<file path="config.mk">
export PLATFORM = ihp-sg13g2
export DESIGN_NAME = riscv_multicycle_control
export DESIGN_NICKNAME = d
export VERILOG_FILES = /design/src/rtl/riscv_multicycle_control.sv
export SDC_FILE = /design/constraint.sdc
export NUM_CORES = 1
export LEC_CHECK = 0
export BUFFER_PORTS_ARGS = -buffer_cell sg13g2_buf_1
export CAP_MARGIN = 5
export CORE_MARGIN = 22
export CORE_UTILIZATION = 58
export DETAILED_ROUTE_END_ITERATION = 6
export PLACE_DENSITY = 0.95
export SKIP_LAST_GASP = 1
export SLEW_MARGIN = 20
export SYNTH_ARGS = -nofsm -noshare
export SYNTH_HDL_FRONTEND = slang
export SYNTH_SLANG_ARGS = --single-unit
</file>
<file path="constraint.sdc">
create_clock -name clk -period 3.71 [get_ports clk]
set_clock_uncertainty 0.1 [all_clocks]
set_input_delay 0.5565 -clock clk [delete_from_list [all_inputs] [get_ports clk]]
set_output_delay 0.5565 -clock clk [all_outputs]
set_load 0.005 [all_outputs]
</file>
<file path="src/rtl/riscv_multicycle_control.sv">
// rtl/riscv_multicycle_control.sv - main control FSM for the multi-cycle RV32 datapath
module riscv_multicycle_control #(
  parameter int TIMEOUT_CYCLES = 255,
  parameter int STATE_W        = 4
) (
  input  logic               clk,
  input  logic               reset,
  input  logic [31:0]        instruction,
  input  logic               mem_ready,
  input  logic               zero,
  output logic               pc_write,
  output logic               pc_write_cond,
  output logic               pc_source,
  output logic               iord,
  output logic               mem_read,
  output logic               mem_write,
  output logic               ir_write,
  output logic               mem_to_reg,
  output logic               reg_write,
  output logic [1:0]         alu_src_a,
  output logic [1:0]         alu_src_b,
  output logic [1:0]         ALUOp,
  output logic               illegal_instr,
  output logic               mem_timeout,
  output logic [31:0]        instr_retired,
  output logic [STATE_W-1:0] state
);

  typedef enum logic [STATE_W-1:0] {
    S_FETCH   = STATE_W'(0),
    S_DECODE  = STATE_W'(1),
    S_MEMADR  = STATE_W'(2),
    S_MEMRD   = STATE_W'(3),
    S_MEMWB   = STATE_W'(4),
    S_MEMWR   = STATE_W'(5),
    S_EXEC    = STATE_W'(6),
    S_ADDI_EX = STATE_W'(7),
    S_ALUWB   = STATE_W'(8),
    S_BRANCH  = STATE_W'(9)
  } state_t;

  localparam logic [6:0]  OP_R    = 7'b0110011;
  localparam logic [6:0]  OP_ADDI = 7'b0010011;
  localparam logic [6:0]  OP_LW   = 7'b0000011;
  localparam logic [6:0]  OP_SW   = 7'b0100011;
  localparam logic [6:0]  OP_BEQ  = 7'b1100011;
  localparam logic [15:0] TO_LIM  = 16'(TIMEOUT_CYCLES - 1);

  state_t      r_state;
  state_t      w_next;
  logic [15:0] r_tcnt;
  logic [31:0] r_retired;
  logic        r_illegal;
  logic        r_timeout;
  logic        w_illegal;
  logic        w_retire;
  logic        w_wait;
  logic        w_timeout;
  logic [6:0]  w_opcode;
  logic        w_unused;

  assign w_opcode  = instruction[6:0];
  assign w_unused  = ^{instruction[31:7], zero};
  assign w_wait    = (r_state == S_FETCH) || (r_state == S_MEMRD) || (r_state == S_MEMWR);
  // Ready on the limit cycle wins over the abort.
  assign w_timeout = w_wait && !mem_ready && (r_tcnt == TO_LIM);

  always_ff @(posedge clk) begin
    if (reset) begin
      r_state   <= S_FETCH;
      r_tcnt    <= 16'd0;
      r_retired <= 32'd0;
      r_illegal <= 1'b0;
      r_timeout <= 1'b0;
    end else begin
      r_state   <= w_next;
      r_illegal <= w_illegal;
      r_timeout <= w_timeout;
      r_retired <= r_retired + 32'(w_retire);
      if ((w_next != r_state) || w_timeout) begin
        r_tcnt <= 16'd0;
      end else if (w_wait) begin
        r_tcnt <= r_tcnt + 16'd1;
      end
    end
  end

  always_comb begin
    w_next        = S_FETCH;
    w_illegal     = 1'b0;
    w_retire      = 1'b0;
    pc_write      = 1'b0;
    pc_write_cond = 1'b0;
    pc_source     = 1'b0;
    iord          = 1'b0;
    mem_read      = 1'b0;
    mem_write     = 1'b0;
    ir_write      = 1'b0;
    mem_to_reg    = 1'b0;
    reg_write     = 1'b0;
    alu_src_a     = 2'b00;
    alu_src_b     = 2'b00;
    ALUOp         = 2'b00;
    case (r_state)
      S_FETCH: begin
        mem_read  = 1'b1;
        alu_src_b = 2'b01;
        ir_write  = mem_ready;
        pc_write  = mem_ready;
        w_next    = mem_ready ? S_DECODE : S_FETCH;
      end
      S_DECODE: begin
        alu_src_a = 2'b10;
        alu_src_b = 2'b10;
        case (w_opcode)
          OP_LW, OP_SW: w_next = S_MEMADR;
          OP_R:         w_next = S_EXEC;
          OP_ADDI:      w_next = S_ADDI_EX;
          OP_BEQ:       w_next = S_BRANCH;
          default:      w_illegal = 1'b1;
        endcase
      end
      S_MEMADR: begin
        alu_src_a = 2'b01;
        alu_src_b = 2'b10;
        w_next    = (w_opcode == OP_LW) ? S_MEMRD : S_MEMWR;
      end
      S_MEMRD: begin
        mem_read = 1'b1;
        iord     = 1'b1;
        w_next   = mem_ready ? S_MEMWB : S_MEMRD;
      end
      S_MEMWB: begin
        reg_write  = 1'b1;
        mem_to_reg = 1'b1;
        w_retire   = 1'b1;
      end
      S_MEMWR: begin
        mem_write = 1'b1;
        iord      = 1'b1;
        w_retire  = mem_ready;
        w_next    = mem_ready ? S_FETCH : S_MEMWR;
      end
      S_EXEC: begin
        alu_src_a = 2'b01;
        ALUOp     = 2'b10;
        w_next    = S_ALUWB;
      end
      S_ADDI_EX: begin
        alu_src_a = 2'b01;
        alu_src_b = 2'b10;
        w_next    = S_ALUWB;
      end
      S_ALUWB: begin
        reg_write = 1'b1;
        w_retire  = 1'b1;
      end
      S_BRANCH: begin
        alu_src_a     = 2'b01;
        ALUOp         = 2'b01;
        pc_write_cond = 1'b1;
        pc_source     = 1'b1;
        w_retire      = 1'b1;
      end
      default: w_next = S_FETCH;
    endcase
    if (w_timeout) begin
      w_next = S_FETCH;
    end
    if (reset) begin
      pc_write      = 1'b0;
      pc_write_cond = 1'b0;
      pc_source     = 1'b0;
      iord          = 1'b0;
      mem_read      = 1'b0;
      mem_write     = 1'b0;
      ir_write      = 1'b0;
      mem_to_reg    = 1'b0;
      reg_write     = 1'b0;
      alu_src_a     = 2'b00;
      alu_src_b     = 2'b00;
      ALUOp         = 2'b00;
    end
  end

  assign illegal_instr = r_illegal & ~reset;
  assign mem_timeout   = r_timeout & ~reset;
  assign instr_retired = r_retired;
  assign state         = r_state;

endmodule

</file>
**Word-level counts from Yosys, hierarchy flattened**

Cells that the tools add are included.
Widths: inputs -> output; s select.

- Add/subtract/negate cells: 2
- Equality and inequality tests: 16
- Muxes and demuxes: 29
- Bitwise logic cells: 4
- Reductions and logical operators: 18

Operators by type and width:

| operator | number |
|---|---|
| $add 32x1->32 | 1 |
| $pmux 4 s6 | 1 |
| $add 16x1->16 const B | 1 |
| $eq 16x8->1 const B | 1 |
| $eq 4x3->1 const B | 4 |
| $mux 1 | 16 |
| $pmux 4 s4 | 1 |
| $eq 7x6->1 const B | 2 |
| $reduce_or 2->1 | 7 |
| $pmux 2 s2 | 3 |
| $mux 3 | 3 |
| $eq 4x2->1 const B | 2 |
| $eq 4x4->1 const B | 2 |
| $eq 7x2->1 const B | 1 |
| $eq 7x5->1 const B | 1 |
| $eq 7x7->1 const B | 1 |
| $mux 2 | 3 |
| $reduce_or 3->1 | 2 |
| $reduce_or 5->1 | 1 |
| $eq 4x1->1 const B | 1 |
| $logic_not 4->1 | 1 |
| $mux 4 | 1 |
| $ne 4x4->1 | 1 |
| $reduce_or 4->1 | 1 |
| other kinds (6) | 11 |

- Register bits: 54
- Input bits: 36
- Output and inout port bits: 53
- Logic and storage cells: 74

**Logic depth before layout (Yosys ltp)**

Gate-level depths: netlist of run 1.

- Depth in word-level cells: 9
- Depth in mapped cells: 9
- Depth with buffers taken out: 6

**Worst setup path before layout of run 1**

OpenSTA, ideal clock, no wires.

- Path type: input-to-output
- Start: input reset
- End: output pc_write
- Data arrival time: 1139 ps
- Data required time: 3053 ps
- Slack: 1915 ps
- Stages on the path: 5
- Buffers on the path: 2
- Cell sequence: buf_2 > or2_1 > nor4_1 > and2_1 > buf_1

- Word-level cells in the longest chain between the ends: 1

RTL lines:

| element | RTL line | RTL |
|---|---|---|
| from (decl) | 7 | `input logic reset,` |
| $mux 1 | -- |  |
| to (decl) | 11 | `output logic pc_write,` |

No other way between the ends.

**Final worst setup path of run 1**

- Start: register r_state[0] (netlist: state[0])
- End: output pc_write_cond

- Word-level cells in the longest chain between the ends: 3

RTL lines:

| element | RTL line | RTL |
|---|---|---|
| from (decl) | 49 | `state_t r_state;` |
| from (signal assigned) | 76 | `r_state <= w_next;` |
| $eq 4x4->1 | 104 | `case (r_state)` |
| $mux 1 | 104 |  |
| $mux 1 | 170 | `if (reset) begin` |
| to (decl) | 12 | `output logic pc_write_cond,` |

No other way between the ends.

==> run metrics, run 1 <==
area overhead of the layout relative to synthesis=16.0%; number of nets in the final layout=508; Setup violations, final=0; Metal4 routed wirelength=614 um; number of rows in the core area=25; Root Buffer=sg13g2_buf_4; post-synthesis sequential element count=54; most frequent standard cell in the layout excluding fill and tap cells=sg13g2_buf_1; critical-path cell list=buf_1 -> buf_1 -> nand2b_2 -> or2_1 -> nor3_1 -> buf_1; number of buffers on the longest clock path=2; power share of the combinational group=4.3%; Metal2 layer wirelength in the final routing=6.09 mm; slew at the pin with the worst max-slew slack=275 ps; top layer used by detailed routing=Metal4; Worst path most repeated cell=sg13g2_buf_1; wire length of the first global-routing pass=17.2 mm; chip height=142 um; final setup margin=1620 ps; Layout Utilization=70.1%; post-layout min period=2090 ps; area inside the core boundary=9210 sq um; DRT Pass-1 Iters=5; Worst-Skew Late Latency=240 ps; initial antenna violation count=0; clock power share=20.5%; leakage power summed over all cells=202 nW; Sinks on Clock Net=54; number of global-route vias before repair=2,722; Worst Hold Launch=r_tcnt[4]$_SDFFE_PP0P_; result of the run=complete, no violations; Worst Path Class, Setup=flop to output pin; TritonCTS clock tree=built; endpoint of the worst register-to-register path=r_tcnt[12]$_SDFFE_PP0P_; number of primary I/O pins=89; post-CTS setup-driven buffer insertion count=0; number of library cell types mapped by synthesis=33; internal power=0.893 mW; peak ir drop on the vdd network=2.01 mV; headroom to the max-slew limit=89.0%; count of inserted antenna diode cells=0; count of synthesis-stage warnings from yosys=1; largest net degree at the start of global routing=9; number of placed cells counting well taps=461; initial cell density of the core=60.4%; worst endpoint required time=3050 ps; number of max-capacitance violations reported=0; DR WL Metal3=4.16 mm; aggregate routed wire length=10.9 mm; detail-routed net length per standard cell=23.0 um; hold violation count in the final report=0; antenna viol nets, final=0; Worst Hold Endpoint=r_tcnt[4]$_SDFFE_PP0P_; share of cells above drive strength 1=2.97%; Slowest Stage Delay on Critical Path=230 ps; portion of total power attributed to sequential cells=75.2%; switching power=0.156 mW; number of standard cells in the layout, taps in and fillers out=472; startpoint type of the worst setup path=flop; DR iter-0 viols=199; total half-perimeter wirelength after legalization and detailed placement=8.67 mm; Worst path depth=6; Tightest Hold Check Type=flop to flop; largest driver fanout on the critical path=8; Worst Path Arrival=1430 ps; tap cells=0; Reg2Reg Launch Point=state[1]$_SDFF_PP0_; residual overflow from global routing=0; drt drc=0; hold bufs inserted after CTS=0; number of CTS-inserted buffers=9; x dimension of the die=142 um; synthesized area=5560 sq um; maximum operating frequency=480 MHz; fraction of power spent switching nets=14.9%; final setup TNS=0 ps; area enclosed by the die boundary=20,100 sq um; most used flip-flop cell after synthesis=sg13g2_dfrbpq_1; Overall Power=1.05 mW; final clock period utilization by the worst path=56.2%; setup repair after global routing missed its margin=no; Critical-path top delay cell=sg13g2_dfrbpq_1; setup slack of the most critical reg-to-reg path=1810 ps; CTS resizes=0; Hold Path Stages=2; Mapped Avg Cell Area=16.1 sq um; Avg Vias per Cell=5.74; buffers and inverters on the worst path=3; maximum level of the CTS H-tree=3; Overall Global Routing Usage=7.54%; share of synthesized area occupied by flip-flops and latches=47.6%; CP delay by family, top=buffers and inverters; Slew Viols, Final=0; Port Buf Inserts=62; Vias=2,711; number of cells produced by synthesis=346; r2r worst-path depth=8; final weighted congestion of routability-driven global placement=0.519; pins over their fanout limit=0; post-placement worst setup slack=1640 ps; power density cells=163 nW/um^2; highest-count cells in the layout ignoring fill and taps=sg13g2_buf_1 (81), sg13g2_nor2_1 (69), sg13g2_dfrbpq_1 (54), sg13g2_tiehi (54), sg13g2_xnor2_1 (29); Reg clk slew, reported paths=50 ps; CP endpoint kind=output pin
## area by class of cell
type | instances | area [sq um]
flip-flops and latches | 54 | 2650
repair buffers | 81 | 588
clock inverters | 2 | 10.9
fillers | 416 | 2750
clock buffers | 9 | 131
tie cells | 54 | 392
inverters | 15 | 81.6
multi-input cells | 257 | 2610
## worst min-delay path, cell delays in order, from the launching register on
cell and delay [ps]:
sg13g2_dfrbpq_1 200, sg13g2_xnor2_1 80, sg13g2_nor2_1 30
## per-layer routing
metal,vias up,track usage [%]
Metal1,1388,-
Metal5,-,0
Metal2,1219,20.9
Metal3,104,10.3
Metal4,0,0.377
## sequential cells by signal, summed over array words and instances (netlist names)
| signal | count |
|---|---|
| instr_retired | 32 |
| r_tcnt | 16 |
| state | 4 |
| r_illegal | 1 |
| r_timeout | 1 |
## through the flow
| step | instance area, sq um | hold slack [ps] |
|---|---|---|
| after floorplan | 5950 | 199 |
| after global placement | 6310 | 214 |
| after detailed placement | 6310 | 230 |
| after CTS | 6450 | 245 |
| after global routing | 6450 | 266 |
| final | 6450 | 243 |
## power groups by stage
stage	registers (mW)	clock network [mW]	logic [mW]
4_1_cts	0.789	0.219	0.0437
6_report	0.789	0.215	0.0453
5_1_grt	0.788	0.235	0.0512
3_5_place_dp	0.801	0	0.0436
2_1_floorplan	0.800	0	0.0330
3_3_place_gp	0.801	0	0.0418
## logic make-up (layout without fill, tap and decap cells)
logic type / after synthesis / count (layout) / synth area share [%]
buf+inv: 34 / 107 / 5.48
mux: 2 / 2 / 0.652
compound gates: 15 / 15 / 2.77
other cells: 1 / 54 / 0.130
xor+xnor: 49 / 49 / 12.8
flops: 54 / 54 / 47.6
simple gates: 191 / 191 / 30.6
## how the worst max path moves through the flow
| stage | startpoint | endpoint |
|---|---|---|
| after floorplan | reset | pc_write |
| after global placement | reset | reg_write |
| after detailed placement | reset | mem_to_reg |
| after CTS | state[0]$_SDFF_PP0_ | pc_write_cond |
| after global routing | state[0]$_SDFF_PP0_ | pc_write_cond |
| final | state[0]$_SDFF_PP0_ | pc_write_cond |
## synthesized netlist by cell type (all sizes together), types with 3 or more instances
cell    number  area share, %
a21oi        6           0.98
nand4       15            2.9
and3         3           0.68
inv         15            1.5
nor4        15            3.5
nand3       12            2.0
nor3        18            2.9
dfrbpq      54             48
nor2        69            9.0
buf         19            4.0
xnor2       29            7.6
a21o         3           0.68
nand2       25            3.3
xor2        20            5.2
nor2b        8            1.3
and2         5           0.82
o21ai        4           0.65
nand2b       9            1.6
or2          4           0.65
(Power assumes the default switching activity.)
==> run 2, diff against run 1 <==
--- a/config.mk
+++ b/config.mk
@@ -8,9 +8,9 @@
 export BUFFER_PORTS_ARGS = -buffer_cell sg13g2_buf_1
 export CAP_MARGIN = 5
 export CORE_MARGIN = 22
-export CORE_UTILIZATION = 58
+export CORE_UTILIZATION = 49
 export DETAILED_ROUTE_END_ITERATION = 6
-export PLACE_DENSITY = 0.95
+export PLACE_DENSITY = 0.89
 export SKIP_LAST_GASP = 1
 export SLEW_MARGIN = 20
 export SYNTH_ARGS = -nofsm -noshare
==> constraint.sdc (replaced) <==
create_clock -name clk -period 1.9 [get_ports clk]
set_clock_uncertainty 0.1 [all_clocks]
set_input_delay 0.285 -clock clk [delete_from_list [all_inputs] [get_ports clk]]
set_output_delay 0.285 -clock clk [all_outputs]
set_load 0.005 [all_outputs]
==> run 2 against run 1 <==
Final cell count grew 0.42%. Combinational power increased by 93%. First-iteration DRC count down 14%. Hold slack worse by 35 ps. Critical path type is now flop to flop. Largest cell class unchanged.
==> run metrics, run 2 (synthesized netlist as in run 1, its figures left out) <==
result of the run=complete, no violations (unchanged); number of CTS-inserted buffers=9 (unchanged); post-CTS setup-driven buffer insertion count=0 (unchanged); maximum level of the CTS H-tree=3 (unchanged); headroom to the max-slew limit=86.4% (was 89.0%); antenna viol nets, final=0 (unchanged); final clock period utilization by the worst path=88.6%; largest net degree at the start of global routing=9 (unchanged); Root Buffer=sg13g2_buf_4 (unchanged); number of primary I/O pins=89 (unchanged); startpoint type of the worst setup path=flop (unchanged); Tightest Hold Check Type=input port to flop (was flop to flop); power density cells=316 nW/um^2 (was 163 nW/um^2); portion of total power attributed to sequential cells=75.3% (was 75.2%); power share of the combinational group=4.3% (about the same); TritonCTS clock tree=built (unchanged); maximum operating frequency=594 MHz; detail-routed net length per standard cell=21.6 um (was 23.0 um); pins over their fanout limit=0 (unchanged); share of cells above drive strength 1=2.95% (was 2.97%); hold bufs inserted after CTS=0 (unchanged); setup repair after global routing missed its margin=no (unchanged); aggregate routed wire length=10.2 mm (was 10.9 mm); Vias=2,624 (was 2,711); number of max-capacitance violations reported=0 (unchanged); drt drc=0 (unchanged); CTS resizes=0 (unchanged); final weighted congestion of routability-driven global placement=0.498 (was 0.519); hold violation count in the final report=0 (unchanged); Setup violations, final=0 (unchanged); Worst Path Arrival=1690 ps (was 1430 ps); Port Buf Inserts=62 (unchanged); Sinks on Clock Net=54 (unchanged); count of inserted antenna diode cells=0 (unchanged); max reg flops=32 (unchanged); total half-perimeter wirelength after legalization and detailed placement=8.27 mm (was 8.67 mm); clock power share=20.4% (was 20.5%); Overall Global Routing Usage=6.38% (was 7.54%); worst endpoint required time=1910 ps (was 3050 ps); area of the multi-input gates=2610 sq um (unchanged); area enclosed by the die boundary=22,700 sq um (was 20,100 sq um); CP endpoint kind=flop (was output pin); Slew Viols, Final=0 (unchanged); number of nets in the final layout=510 (was 508); residual overflow from global routing=0 (unchanged); wire length of the first global-routing pass=16.2 mm (was 17.2 mm); final cell area excluding filler cells=6470 sq um (was 6450 sq um); Avg Vias per Cell=5.54 (was 5.74); DRT Pass-1 Iters=4 (was 5); internal power=1.74 mW (was 0.893 mW); Worst-Skew Late Latency=230 ps (was 240 ps); number of buffers on the longest clock path=2 (unchanged); DR iter-0 viols=172 (was 199); highest-count cells in the layout ignoring fill and taps=sg13g2_buf_1 (83), sg13g2_nor2_1 (69), sg13g2_dfrbpq_1 (54), sg13g2_tiehi (54), sg13g2_xnor2_1 (29) (was sg13g2_buf_1 (81), sg13g2_nor2_1 (69), sg13g2_dfrbpq_1 (54), sg13g2_tiehi (54), sg13g2_xnor2_1 (29)); number of rows in the core area=28 (was 25); initial cell density of the core=49.5% (was 60.4%); slew at the pin with the worst max-slew slack=342 ps (was 275 ps); register cell area after layout=2650 sq um (unchanged); Reg clk slew, reported paths=50 ps (about the same); total placed instance area=6330 sq um (was 6310 sq um); final setup TNS=0 ps (unchanged); Worst Path Class, Setup=flop to flop (was flop to output pin); x dimension of the die=151 um (was 142 um); number of global-route vias before repair=2,571 (was 2,722); most frequent standard cell in the layout excluding fill and tap cells=sg13g2_buf_1 (unchanged); fillers=623 (was 416); peak ir drop on the vdd network=2.57 mV (was 2.01 mV); fraction of power spent switching nets=14.8% (was 14.9%); Hold Worst Slack=208 ps (was 243 ps); post-layout min period=1680 ps; area inside the core boundary=11,200 sq um (was 9210 sq um); area overhead of the layout relative to synthesis=16.3% (was 16.0%); switching power=0.302 mW (was 0.156 mW); tap cells=0 (unchanged); leakage power summed over all cells=315 nW (was 202 nW); chip height=151 um (was 142 um); largest driver fanout on the critical path=8 (unchanged); Layout Utilization=57.6% (was 70.1%); initial antenna violation count=0 (unchanged)
## run 2: path summary, 6_finish.rpt
kind / start / end / slack [ps] / depth (start not counted)
setup / recovery: state[1]$_SDFF_PP0_ / r_tcnt[6]$_SDFFE_PP0P_ / 220 / 7
setup reg to reg: state[1]$_SDFF_PP0_ / r_tcnt[6]$_SDFFE_PP0P_ / 220 / 7
hold reg to reg: r_tcnt[5]$_SDFFE_PP0P_ / r_tcnt[5]$_SDFFE_PP0P_ / 240 / 2
hold / removal: instruction[6] / state[3]$_SDFF_PP0_ / 210 / 3
## run 2: per-layer routing
layer | up-vias | global-route usage (%) | routed length (um)
Metal2 | 1166 | 17.4 | 5480
Metal4 | 0 | 0.126 | 460
Metal5 | - | 0 | 0
Metal1 | 1388 | - | -
Metal3 | 70 | 9.07 | 4290
## run 2: area by class of cell
cell class,instances,share of cell area [%]
Timing Repair Buffer,83,9.31
Inverter,15,1.26
Clock inverter,2,0.168
Multi-Input combinational cell,257,40.3
Sequential cell,54,40.9
Clock buffer,9,2.02
Tie cell,54,6.06
## run 2: critical path, stage by stage, from the launching register on
cell             delay, ps
sg13g2_dfrbpq_1        260
sg13g2_nand2b_2        230
sg13g2_nor4_2          210
sg13g2_a221oi_1        160
sg13g2_mux2_1          150
sg13g2_or4_1           200
sg13g2_buf_1           160
sg13g2_nor2_1           90
## run 2: power by group through the flow
stage / logic (mW) / registers, mW / clock network [mW]
3_5_place_dp: 0.0849 / 1.56 / 0
4_1_cts: 0.0852 / 1.54 / 0.430
5_1_grt: 0.0986 / 1.54 / 0.465
2_1_floorplan: 0.0644 / 1.56 / 0
6_report: 0.0873 / 1.54 / 0.418
3_3_place_gp: 0.0822 / 1.56 / 0
## run 2: through the flow
stage / setup WS (ps) / power [mW] / std cells
2_1_floorplan: 462 / 1.63 / 399
3_3_place_gp: 237 / 1.65 / 463
3_5_place_dp: 199 / 1.65 / 463
4_1_cts: 183 / 2.06 / 474
5_1_grt: 49.8 / 2.10 / 474
6_report: 216 / 2.05 / 474
==> run 3, diff against run 2 <==
--- a/config.mk
+++ b/config.mk
@@ -8,9 +8,9 @@
 export BUFFER_PORTS_ARGS = -buffer_cell sg13g2_buf_1
 export CAP_MARGIN = 5
 export CORE_MARGIN = 22
-export CORE_UTILIZATION = 49
+export CORE_UTILIZATION = 54
 export DETAILED_ROUTE_END_ITERATION = 6
-export PLACE_DENSITY = 0.89
+export PLACE_DENSITY = 0.93
 export SKIP_LAST_GASP = 1
 export SLEW_MARGIN = 20
 export SYNTH_ARGS = -nofsm -noshare
==> constraint.sdc (replaced) <==
create_clock -name clk -period 1.8 [get_ports clk]
set_clock_uncertainty 0.1 [all_clocks]
set_input_delay 0.27 -clock clk [delete_from_list [all_inputs] [get_ports clk]]
set_output_delay 0.27 -clock clk [all_outputs]
set_load 0.005 [all_outputs]
==> run 3 against run 2 <==
Register-to-register slack worse by 60 ps. Clock power rose by 4%. Critical path type is now flop to output pin. Sequential power rose by 6%. Sequential cell count stayed put. Final cell count up 0.21%. Clock-buffer cell count unchanged. Combinational power increased by 6.3%. Hold slack lost 34 ps. Routed wire length down 3.9%. Via count unchanged. Critical path depth is 2 lower. Global-route usage about the same.
==> run metrics, run 3 (synthesized netlist as in run 1, its figures left out) <==
pins over their fanout limit=0 (unchanged); aggregate routed wire length=9.82 mm (was 10.2 mm); CTS resizes=0 (unchanged); wire length of the first global-routing pass=15.6 mm (was 16.2 mm); number of primary I/O pins=89 (unchanged); area overhead of the layout relative to synthesis=16.4% (was 16.3%); hold violation count in the final report=0 (unchanged); Sinks on Clock Net=54 (unchanged); number of max-capacitance violations reported=0 (unchanged); x dimension of the die=145 um (was 151 um); final setup TNS=0 ps (unchanged); Avg Vias per Cell=5.52 (was 5.54); number of CTS-inserted buffers=9 (unchanged); area enclosed by the die boundary=21,200 sq um (was 22,700 sq um); startpoint type of the worst setup path=flop (unchanged); number of global-route vias before repair=2,539 (was 2,571); number of rows in the core area=26 (was 28); DRT Pass-1 Iters=4 (unchanged); clock power share=20.2% (was 20.4%); r2r worst-path depth=6 (was 7); Overall Global Routing Usage=6.34% (was 6.38%); Worst Path Class, Setup=flop to output pin (was flop to flop); setup repair after global routing missed its margin=no (unchanged); post-layout min period=1650 ps; slew at the pin with the worst max-slew slack=260 ps (was 342 ps); fillers=475 (was 623); critical-path cell list=buf_1 -> buf_1 -> or2_1 -> nor3_1 -> buf_1 (was nand2b_2 -> nor4_2 -> a221oi_1 -> mux2_1 -> or4_1 -> buf_1 -> nor2_1); Metal4 routed wirelength=309 um (was 460 um); DR iter-0 viols=250 (was 172); chip height=145 um (was 151 um); largest net degree at the start of global routing=9 (unchanged); maximum level of the CTS H-tree=3 (unchanged); share of cells above drive strength 1=3.16% (was 2.95%); Tightest Hold Check Type=input port to flop (unchanged); TritonCTS clock tree=built (unchanged); initial antenna violation count=0 (unchanged); initial cell density of the core=55.9% (was 49.5%); Critical-path top delay cell=sg13g2_dfrbpq_1 (unchanged); headroom to the max-slew limit=89.6% (was 86.4%); power share of the combinational group=4.3% (about the same); portion of total power attributed to sequential cells=75.5% (was 75.3%); final weighted congestion of routability-driven global placement=0.543 (was 0.498); number of buffers on the longest clock path=2 (unchanged); number of nets in the final layout=511 (was 510); most frequent standard cell in the layout excluding fill and tap cells=sg13g2_buf_1 (unchanged); peak ir drop on the vdd network=2.91 mV (was 2.57 mV); count of inserted antenna diode cells=0 (unchanged); Root Buffer=sg13g2_buf_4 (unchanged); CP endpoint kind=output pin (was flop); power density cells=333 nW/um^2 (was 316 nW/um^2); Worst Hold Launch=reset (was instruction[6]); max reg flops=32 (unchanged); endpoint of the worst register-to-register path=instr_retired[24]$_SDFF_PP0_ (was r_tcnt[6]$_SDFFE_PP0P_); drt drc=0 (unchanged); post-CTS setup-driven buffer insertion count=0 (unchanged); leakage power summed over all cells=244 nW (was 315 nW); switching power=0.313 mW (was 0.302 mW); total half-perimeter wirelength after legalization and detailed placement=8.00 mm (was 8.27 mm); Slew Viols, Final=0 (unchanged); internal power=1.84 mW (was 1.74 mW); Vias=2,624 (unchanged); final clock period utilization by the worst path=91.6%; Worst Hold Endpoint=r_timeout$_SDFF_PP0_ (was state[3]$_SDFF_PP0_); top layer used by detailed routing=Metal4 (unchanged); highest-count cells in the layout ignoring fill and taps=sg13g2_buf_1 (83), sg13g2_nor2_1 (69), sg13g2_dfrbpq_1 (54), sg13g2_tiehi (54), sg13g2_xnor2_1 (29) (unchanged); DR WL Metal3=4.10 mm (was 4.29 mm); fraction of power spent switching nets=14.5% (was 14.8%); largest driver fanout on the critical path=8 (unchanged); area of the multi-input gates=2610 sq um (unchanged); maximum operating frequency=606 MHz; Overall Power=2.15 mW (was 2.05 mW); Worst-Skew Late Latency=230 ps (about the same); Worst Path Arrival=1280 ps (was 1690 ps); area inside the core boundary=9950 sq um (was 11,200 sq um); source of the critical timing path=state[2]$_SDFF_PP0_ (was state[1]$_SDFF_PP0_); Port Buf Inserts=62 (unchanged); Hold Path Stages=2 (was 3); antenna viol nets, final=0 (unchanged); Metal2 layer wirelength in the final routing=5.42 mm (was 5.48 mm); result of the run=complete, no violations (unchanged); tap cells=0 (unchanged); setup slack of the most critical reg-to-reg path=150 ps (was 220 ps); worst endpoint required time=1430 ps (was 1910 ps); Reg clk slew, reported paths=40 ps (was 50 ps); residual overflow from global routing=0 (unchanged); Worst path most repeated cell=sg13g2_buf_1; detail-routed net length per standard cell=20.7 um (was 21.6 um); Slowest Stage Delay on Critical Path=250 ps (was 260 ps); register cell area after layout=2650 sq um (unchanged); hold bufs inserted after CTS=0 (unchanged); Reg2Reg Launch Point=instr_retired[3]$_SDFF_PP0_ (was state[1]$_SDFF_PP0_); Setup violations, final=0 (unchanged)
-- run 3: cell count changes in the layout (fill, tap and decap cells not counted), sizes merged --
cell,delta
buf,+1
-- run 3: final cells by class --
cell class	instances	share of cell area, %
Clock buffer	9	2.02
Clock inverter	2	0.168
Inverter	15	1.26
Multi-Input combinational cell	257	40.2
Sequential cell	54	40.8
Tie cell	54	6.05
Timing Repair Buffer	84	9.44
-- run 3: per-stage QoR --
stage	utilization (%)	area (sq um)	hold slack, ps	std cells	worst slack (ps)
finish	65.1	6480	174	475	151
global route	65.1	6480	158	475	49.4
CTS	65.1	6480	159	475	149
detailed placement	63.7	6340	220	464	176
global placement	63.7	6340	218	464	190
floorplan	-	5950	199	399	362
-- run 3: worst max-delay path: cells and delay by family, from the launching register on --
kind / cells / cell delay (ps)
buffers and inverters: 3 / 460
DFF: 1 / 250
and+or+nand+nor: 2 / 350
-- run 3: metal layers --
layer   vias up  GRT usage, %
Metal3       50          9.18
Metal1     1401             -
Metal4        0             0
Metal2     1173          17.2
Metal5        -             0
-- run 3: worst max path at each step --
stage	end	slack, ps	cells after the start
6_report	ALUOp[0]	150	5
5_1_grt	pc_source	50	5
4_1_cts	pc_write_cond	150	5
3_5_place_dp	r_tcnt[15]$_SDFFE_PP0P_	180	8
3_3_place_gp	r_tcnt[14]$_SDFFE_PP0P_	190	9
2_1_floorplan	instr_retired[31]$_SDFF_PP0_	360	7
-- run 3: power by group through the flow --
stage / logic [mW] / clock network (mW) / registers, mW
floorplan: 0.0679 / 0 / 1.65
global placement: 0.0870 / 0 / 1.65
detailed placement: 0.0896 / 0 / 1.65
CTS: 0.0900 / 0.449 / 1.63
global route: 0.103 / 0.487 / 1.62
finish: 0.0928 / 0.435 / 1.63
